`config.mk`:
```
export PLATFORM = ihp-sg13g2
export DESIGN_NAME = hilo_mdu
export DESIGN_NICKNAME = d
export VERILOG_FILES = /design/src/rtl/hilo_mdu.sv
export SDC_FILE = /design/constraint.sdc
export NUM_CORES = 2
export LEC_CHECK = 0
export BUFFER_PORTS_ARGS = -buffer_cell sg13g2_buf_2
export CORE_AREA = 20 20 511 514
export CTS_CLUSTER_SIZE = 8
export DETAILED_ROUTE_END_ITERATION = 10
export DIE_AREA = 0 0 531 534
export PLACE_DENSITY = 0.74
export SKIP_LAST_GASP = 1
export SLEW_MARGIN = 20
export SYNTH_ARGS = -nofsm -noshare
export SYNTH_HDL_FRONTEND = slang
export SYNTH_SLANG_ARGS = --single-unit
```
`constraint.sdc`:
```
create_clock -name clk -period 6.8 [get_ports clk]
set_input_delay 0.34 -clock clk [delete_from_list [all_inputs] [get_ports clk]]
set_output_delay 0.34 -clock clk [all_outputs]
set_load 0.02 [all_outputs]
```
`src/rtl/hilo_mdu.sv`:
```
// HI/LO multiply-divide unit: single-cycle multiply/accumulate, iterative
// restoring divide, and MTHI/MTLO direct writes with read forwarding.
module hilo_mdu #(
  parameter int unsigned WIDTH   = 32,
  parameter bit          MADD_EN = 1'b1
) (
  input  logic             clk,
  input  logic             rst,
  input  logic             start,
  input  logic [2:0]       op,
  input  logic [WIDTH-1:0] opA,
  input  logic [WIDTH-1:0] opB,
  input  logic             flush,
  input  logic             hiWtCe,
  input  logic             loWtCe,
  input  logic [WIDTH-1:0] hiWtData,
  input  logic [WIDTH-1:0] loWtData,
  output logic [WIDTH-1:0] hiRdData,
  output logic [WIDTH-1:0] loRdData,
  output logic             busy,
  output logic             done,
  output logic             dbz
);

  localparam int unsigned CW = $clog2(WIDTH + 1);

  typedef enum logic [1:0] {IDLE, MUL, DIV} state_t;

  state_t           state_q, state_d;
  logic [WIDTH-1:0] hi_q, hi_d, lo_q, lo_d;
  logic [WIDTH-1:0] a_q, a_d, b_q, b_d, rem_q, rem_d;
  logic [2:0]       op_q, op_d;
  logic [CW-1:0]    cnt_q, cnt_d;
  logic             qneg_q, qneg_d, rneg_q, rneg_d;
  logic             done_q, done_d, dbz_q, dbz_d;

  logic                 mul_sgn, div_sgn, go_mul, go_div, ge;
  logic [2*WIDTH-1:0]   ext_a, ext_b, prod, hilo_cur, acc;
  logic [WIDTH:0]       sh, trial;

  always_ff @(posedge clk or negedge rst) begin
    if (!rst) begin
      state_q <= IDLE;
      hi_q    <= '0;
      lo_q    <= '0;
      a_q     <= '0;
      b_q     <= '0;
      rem_q   <= '0;
      op_q    <= '0;
      cnt_q   <= '0;
      qneg_q  <= 1'b0;
      rneg_q  <= 1'b0;
      done_q  <= 1'b0;
      dbz_q   <= 1'b0;
    end else begin
      state_q <= state_d;
      hi_q    <= hi_d;
      lo_q    <= lo_d;
      a_q     <= a_d;
      b_q     <= b_d;
      rem_q   <= rem_d;
      op_q    <= op_d;
      cnt_q   <= cnt_d;
      qneg_q  <= qneg_d;
      rneg_q  <= rneg_d;
      done_q  <= done_d;
      dbz_q   <= dbz_d;
    end
  end

  always_comb begin
    state_d = state_q;
    hi_d    = hi_q;
    lo_d    = lo_q;
    a_d     = a_q;
    b_d     = b_q;
    rem_d   = rem_q;
    op_d    = op_q;
    cnt_d   = cnt_q;
    qneg_d  = qneg_q;
    rneg_d  = rneg_q;
    done_d  = 1'b0;
    dbz_d   = 1'b0;

    go_div  = start && (op[2:1] == 2'b01);
    go_mul  = start && ((op[2:1] == 2'b00) || (MADD_EN && op[2]));
    div_sgn = ~op[0];

    // Multiply uses captured operands; accumulate sees HI/LO as of the writeback edge.
    mul_sgn  = ~op_q[0];
    ext_a    = {{WIDTH{mul_sgn & a_q[WIDTH-1]}}, a_q};
    ext_b    = {{WIDTH{mul_sgn & b_q[WIDTH-1]}}, b_q};
    prod     = ext_a * ext_b;
    hilo_cur = {hi_q, lo_q};
    if (op_q[2] && !op_q[1])     acc = hilo_cur + prod;
    else if (op_q[2] && op_q[1]) acc = hilo_cur - prod;
    else                         acc = prod;

    // a_q doubles as the dividend/quotient shift register, rem_q as partial remainder.
    sh    = {rem_q, a_q[WIDTH-1]};
    trial = sh - {1'b0, b_q};
    ge    = (sh >= {1'b0, b_q});

    case (state_q)
      IDLE: begin
        if (hiWtCe) hi_d = hiWtData;
        if (loWtCe) lo_d = loWtData;
        if (go_mul) begin
          state_d = MUL;
          op_d    = op;
          a_d     = opA;
          b_d     = opB;
        end else if (go_div) begin
          state_d = DIV;
          op_d    = op;
          cnt_d   = '0;
          rem_d   = '0;
          a_d     = (div_sgn && opA[WIDTH-1]) ? -opA : opA;
          b_d     = (div_sgn && opB[WIDTH-1]) ? -opB : opB;
          qneg_d  = div_sgn & (opA[WIDTH-1] ^ opB[WIDTH-1]);
          rneg_d  = div_sgn & opA[WIDTH-1];
        end
      end
      MUL: begin
        state_d = IDLE;
        if (!flush) begin
          hi_d   = acc[2*WIDTH-1:WIDTH];
          lo_d   = acc[WIDTH-1:0];
          done_d = 1'b1;
        end
      end
      DIV: begin
        if (flush) begin
          state_d = IDLE;
          cnt_d   = '0;
        end else if (b_q == '0) begin
          state_d = IDLE;
          done_d  = 1'b1;
          dbz_d   = 1'b1;
        end else if (cnt_q == CW'(WIDTH)) begin
          state_d = IDLE;
          cnt_d   = '0;
          lo_d    = qneg_q ? -a_q : a_q;
          hi_d    = rneg_q ? -rem_q : rem_q;
          done_d  = 1'b1;
        end else begin
          cnt_d = cnt_q + CW'(1);
          rem_d = ge ? trial[WIDTH-1:0] : sh[WIDTH-1:0];
          a_d   = {a_q[WIDTH-2:0], ge};
        end
      end
      default: state_d = IDLE;
    endcase
  end

  assign busy     = (state_q != IDLE);
  assign done     = done_q;
  assign dbz      = dbz_q;
  assign hiRdData = (state_q == IDLE && hiWtCe) ? hiWtData : hi_q;
  assign loRdData = (state_q == IDLE && loWtCe) ? loWtData : lo_q;

endmodule

```
== Yosys cells after proc, flatten, opt, wreduce, memory -nomap -nowiden ==
Cells that the tools add are included.

* Bits in registers: 175
* Word-level logic and storage cells: 128
* Input bits: 137
* Output and inout bits: 67

* Reduce and logical (&&, ||, !) cells: 25
* Equal/unequal tests: 16
* $add $sub $neg: 8
* $lt $le $gt $ge: 1
* Mux-type cells: 57
* Bitwise operators: 8
* Multiply operators: 1

{| class="wikitable"
|+ Operators with widths
! cell !! count
|-
| 32-bit 2-to-1 mux || 29
|-
| 32-bit case mux with 3 select lines || 2
|-
| 64-bit 2-to-1 mux || 2
|-
| 32-bit negation || 4
|-
| 32-bit case mux with 2 select lines || 2
|-
| 64-bit adder || 1
|-
| 33-bit by 33-bit multiplier with 64-bit output || 1
|-
| 64-bit subtractor || 1
|-
| 33-bit by 32-bit greater-or-equal comparator with 1-bit output || 1
|-
| 32-bit zero test || 1
|-
| 32-bit subtractor || 1
|-
| 6-bit 2-to-1 mux || 5
|-
| 2-bit inequality test, second input constant || 9
|-
| 6-bit AND reduction || 3
|-
| 6-bit case mux with 2 select lines || 1
|-
| 2-bit 2-to-1 mux || 5
|-
| 1-bit logical AND || 8
|-
| 1-bit 2-to-1 mux || 7
|-
| 6-bit by 1-bit adder with 6-bit output, second input constant || 1
|-
| 6-bit equality test, second input constant || 1
|-
| 3-bit 2-to-1 mux || 2
|-
| 3-bit inequality test, second input constant || 2
|-
| 2-bit nonzero test || 3
|-
| 5-bit AND reduction || 1
|-
| 15 further kinds || 23
|}

== Depth between registers and ports, before layout ==
* Depth after elaboration: 8
* Mapped depth: 70
* Mapped depth without buffers: 49

== Least setup slack after synthesis ==
OpenSTA, ideal clock, no wires.

* Kind: reg2reg
* Start: register b_q[5]
* End: register hi_q[31]
* Path buffers: 15
* Slack: -337 ps
* Clock period less this slack: 7137 ps
* Required time: 6679 ps
* Cell stages (with the launch flop): 65
* Setup time: 121 ps
* Data arrival time: 7016 ps
* Cell sequence: dfrbpq_1 buf_16 buf_16 nand2_1 xor2_1 xnor2_1 a21oi_1 nor4_1 xor2_1 xnor2_1 xnor2_1 buf_4 a221oi_1 buf_2 nor4_2 xnor2_1 buf_2 xnor2_1 (+29 left out) buf_4 a221oi_1 or3_1 a221oi_1 o21ai_1 and2_1 o21ai_1 buf_2 nand3_1 a21o_1 a21oi_2 buf_4 o21ai_1 and3_1 nor4_2 xor2_1 nand4_1 nand4_1

* Cells in the longest elaborated chain, start to end: 6
* Elaborated cells on any way between the ends: 10
* Those cells by class: 2 x add/sub; 1 x mul; 1 x eq/ne; 4 x mux; 2 x reduce/logical

{| class="wikitable"
|+ RTL lines
! item !! RTL line !! RTL
|-
| start, declared || 31 || <nowiki>logic [WIDTH-1:0] a_q, a_d, b_q, b_d, rem_q, rem_d;</nowiki>
|-
| start signal, assigned || 47 || <nowiki>b_q <= '0;</nowiki>
|-
| start signal, assigned || 60 || <nowiki>b_q <= b_d;</nowiki>
|-
| 33-bit by 33-bit multiplier with 64-bit output || 93 || <nowiki>prod = ext_a * ext_b;</nowiki>
|-
| 64-bit subtractor || 96 || <nowiki>else if (op_q[2] && op_q[1]) acc = hilo_cur - prod;</nowiki>
|-
| 64-bit 2-to-1 mux || 96 ||
|-
| 64-bit 2-to-1 mux || 95 || <nowiki>if (op_q[2] && !op_q[1]) acc = hilo_cur + prod;</nowiki>
|-
| 32-bit 2-to-1 mux || 126 || <nowiki>if (!flush) begin</nowiki>
|-
| 32-bit case mux with 3 select lines || 104 || <nowiki>case (state_q)</nowiki>
|-
| end signal, assigned || 57 || <nowiki>hi_q <= hi_d;</nowiki>
|-
| end, declared || 30 || <nowiki>logic [WIDTH-1:0] hi_q, hi_d, lo_q, lo_d;</nowiki>
|}

Several ways; a longest one is shown, not always the timed one. The select of a mux whose other input is x is not followed.
A chain may end at the register's enable or synchronous reset.

== Worst setup path after layout ==
* Start: register a_q[11]
* End: register hi_q[24]

* Cells in the longest elaborated chain, start to end: 6
* Elaborated cells on any way between the ends: 7
* Those cells by class: 2 x add/sub; 1 x mul; 4 x mux

{| class="wikitable"
|+ RTL lines
! item !! RTL line !! RTL
|-
| start, declared || 31 ||
|-
| start signal, assigned || 46 || <nowiki>a_q <= '0;</nowiki>
|-
| start signal, assigned || 59 || <nowiki>a_q <= a_d;</nowiki>
|-
| 33-bit by 33-bit multiplier with 64-bit output * || 93 ||
|-
| 64-bit subtractor || 96 ||
|-
| 64-bit 2-to-1 mux || 96 ||
|-
| 64-bit 2-to-1 mux * || 95 ||
|-
| 32-bit 2-to-1 mux * || 126 ||
|-
| 32-bit case mux with 3 select lines * || 104 ||
|}

Mark *: on every way between the ends. The rest lies on a longest branch, timed or not. The select of a mux whose other input is x is not followed.

==> flow_summary.yaml <==
setup_path:
  cp_common_cell: "o21ai_1"
  crit_required_ns: 7.01
  crit_type: "flip-flop to flip-flop"
  cp.arrival_ns: 8.67
  endpoint_kind: "flip-flop"
  cp-start-kind: "flip-flop"
  rrSetupSlack_ns: -1.66
  crit_fanout: 5
  cpPeakStageDelay_ns: 0.25
  slowest_stage: "xor2_1"
detailed_routing:
  drt-total-wl_um: 418200
  firstDrtPassIters: 5
  drcViolationCount: 0
  vias: 103892
  wl_metal2_um: 181400
  via_per_inst: 6.282
  final_antenna_net_count: 0
  wire_per_inst_um: 25.28
  drt_iter0_drc: 9489
  wl_metal4_um: 65720
  wl_metal3_um: 167800
sta:
  finalCriticalPeriod_ns: 8.465
  setup_violations: 59
  hold_viol: 0
  slew_viol_final: 0
  fin_skew_ns: 0.04247
  post-route-period-util: 1.245
  rsz0062_at_grt: "true"
  worst_slack_ns: -1.665
  drv_fanout: 1
  fmax_mhz: 118.1
  tightest_slew_ns: 0.8264
  slew_headroom: 0.6704
synthesis:
  ys_seq_area_frac: 0.06175
  synth_cells: 12979
  synth_cell_type_count: 43
  yosysMostFrequentCell: "nand2_1"
  syn_avg_cell_area_um2: 10.70
  yosysWarningCount: 1
  synthTopCellsByCount: "nand2_1, xnor2_1, o21ai_1"
  ys_ff_latch: 175
  synth_ff_type: "dfrbpq_1"
  yosys.area.top_type_share: 0.2047
  yosys.area.top_type: "xnor2_1"
  synth_fp_nets: 13116
  synth.area.top_cells: "xnor2_1, nand2_1, o21ai_1"
  syn_area_um2: 138900
cts:
  cts_buffers: 49
  cts_tree: "built"
  hold_buffers: 0
  clock_sinks: 175
  htree_levels: 5
  clk_path_buf_depth: 3
  clkTransAtPathRegs_ns: 0.02
  clk_latency_ns: 0.33
  cts_root_buf: "buf_16"
floorplanning:
  io_pins: 204
  fp.dieW_um: 531
  tap_cells: 0
  row_count: 129
  initial_core_util: 0.5805
  die_h_um: 534
  die_area_um2: 283600
  core_um2: 239200
cells_and_area:
  regArea_um2: 8609
  multiInputGateArea_um2: 112800
  nNetsFinal: 16663
  area_growth_pct: 21.58
  final_util: 0.7057
  fillers: 11737
  drive_above_1_share: 0.07709
  diodes: 0
worst_hold_path:
  hold_class: "primary input to flip-flop"
grt:
  antenna_found_initial: 1
  grt_usage: 0.1773
  grt_pass1_wl_um: 617300
  grt.overflow.total: 0
  grt_max_degree: 17
  grt_pass1_vias: 91601
placed_design:
  portBuffers: 203
  gp_congestion: 0.5820
  hpwlAfterDp_um: 347400
job:
  cap_viol_max_count: 0
run_status:
  failed_checks: "fanout limit, setup timing"
  status: "finished with violations"
==> flip-flops by register name, indices dropped and copies added, names as in the netlist <==
name     flops
cnt_q        6
state_q      2
hi_q        32
qneg_q       1
rneg_q       1
a_q         32
dbz          1
rem_q       32
lo_q        32
b_q         32
done         1
op_q         3
==> per-layer routing <==
metal,up-vias,share of wire,GRT usage
Metal1,49608,-,-
Metal2,45539,0.43,0.4221
Metal3,8411,0.40,0.2633
Metal4,334,0.16,0.03986
Metal5,-,0.0077,0.001713
==> critical path: cells and delay by family, from the launching register on <==
kind	cells	cell delay, ns
compound gates	25	3.16
xor+xnor	10	1.75
buf+inv	14	1.50
flops	1	0.23
mux	1	0.12
simple gates	13	1.60
==> kinds of logic after synthesis <==
family | count (synthesis) | synth area share
DFF | 175 | 0.06175
muxes | 164 | 0.02158
buffers and inverters | 1992 | 0.1312
xor gates and xnor gates | 2565 | 0.2682
AOI/OAI and AO/OA | 2993 | 0.2133
and+or+nand+nor | 5090 | 0.3040
==> layout make-up <==
type                            count  area share
Sequential cell                   175     0.05100
Clock inverter                     15   0.0004837
Clock buffer                       49     0.01317
Multi-Input combinational cell  10812      0.6684
Inverter                          361     0.01178
Timing Repair Buffer             5127      0.2552
==> per-stage QoR <==
step / setup slack (ns) / instances / area (µm²) / setup TNS (ns) / hold slack, ns
floorplan: -0.2258 / 12979 / 139000 / -0.5238 / 0.2685
global route: -1.967 / 16539 / 168800 / -58.64 / 0.08124
CTS: -1.088 / 16319 / 165900 / -29.11 / 0.1405
finish: -1.665 / 16539 / 168800 / -42.36 / 0.2181
detailed placement: -1.506 / 16055 / 161800 / -41.94 / 0.2992
global placement: -1.366 / 16047 / 161700 / -20.38 / 0.2931
==> repair_timing <==
action                     4_1_cts  5_1_grt
pin swaps                      134      397
cloned                           0        0
setup endpoints to repair       57       61
setup buffers                  202      282
gates resized for setup         92      279
==> worst paths after layout <==
| path | from | cells past startpoint | to |
|---|---|---|---|
| max in group asynchronous | rst | 5 | a_q[22]$_DFFE_PN0P_ |
| hold / removal | flush | 2 | done$_DFF_PN0_ |
| setup / recovery | a_q[11]$_DFFE_PN0P_ | 63 | hi_q[24]$_DFFE_PN0P_ |
| min in group asynchronous | rst | 1 | lo_q[3]$_DFFE_PN0P_ |
| setup reg to reg | a_q[11]$_DFFE_PN0P_ | 63 | hi_q[24]$_DFFE_PN0P_ |
| hold reg to reg | cnt_q[5]$_DFFE_PN0P_ | 1 | cnt_q[5]$_DFFE_PN0P_ |
==> placed cells by master, fill, tap and decap left out, types with 40 or more instances in the layout <==
| cell type | n |
|---|---|
| buf_1 | 4136 |
| nand2_1 | 2028 |
| xnor2_1 | 1958 |
| o21ai_1 | 1416 |
| nor2_1 | 1048 |
| a21oi_1 | 756 |
| buf_2 | 681 |
| xor2_1 | 607 |
| inv_1 | 363 |
| and2_1 | 327 |
| a22oi_1 | 318 |
| or2_1 | 290 |
| a21o_1 | 287 |
| nand4_1 | 251 |
| nand2b_1 | 238 |
| buf_8 | 202 |
| nand3_1 | 192 |
| nor3_1 | 182 |
| mux2_1 | 163 |
| dfrbpq_1 | 155 |
| nor2b_1 | 148 |
| a221oi_1 | 132 |
| buf_4 | 90 |
| a21oi_2 | 77 |
| or3_1 | 75 |
| and3_1 | 69 |
| buf_16 | 67 |
| and4_1 | 40 |
Power is left out: the tool's default activity adds up to more than one toggle a clock period on the data nets, which glitch-free logic cannot reach.
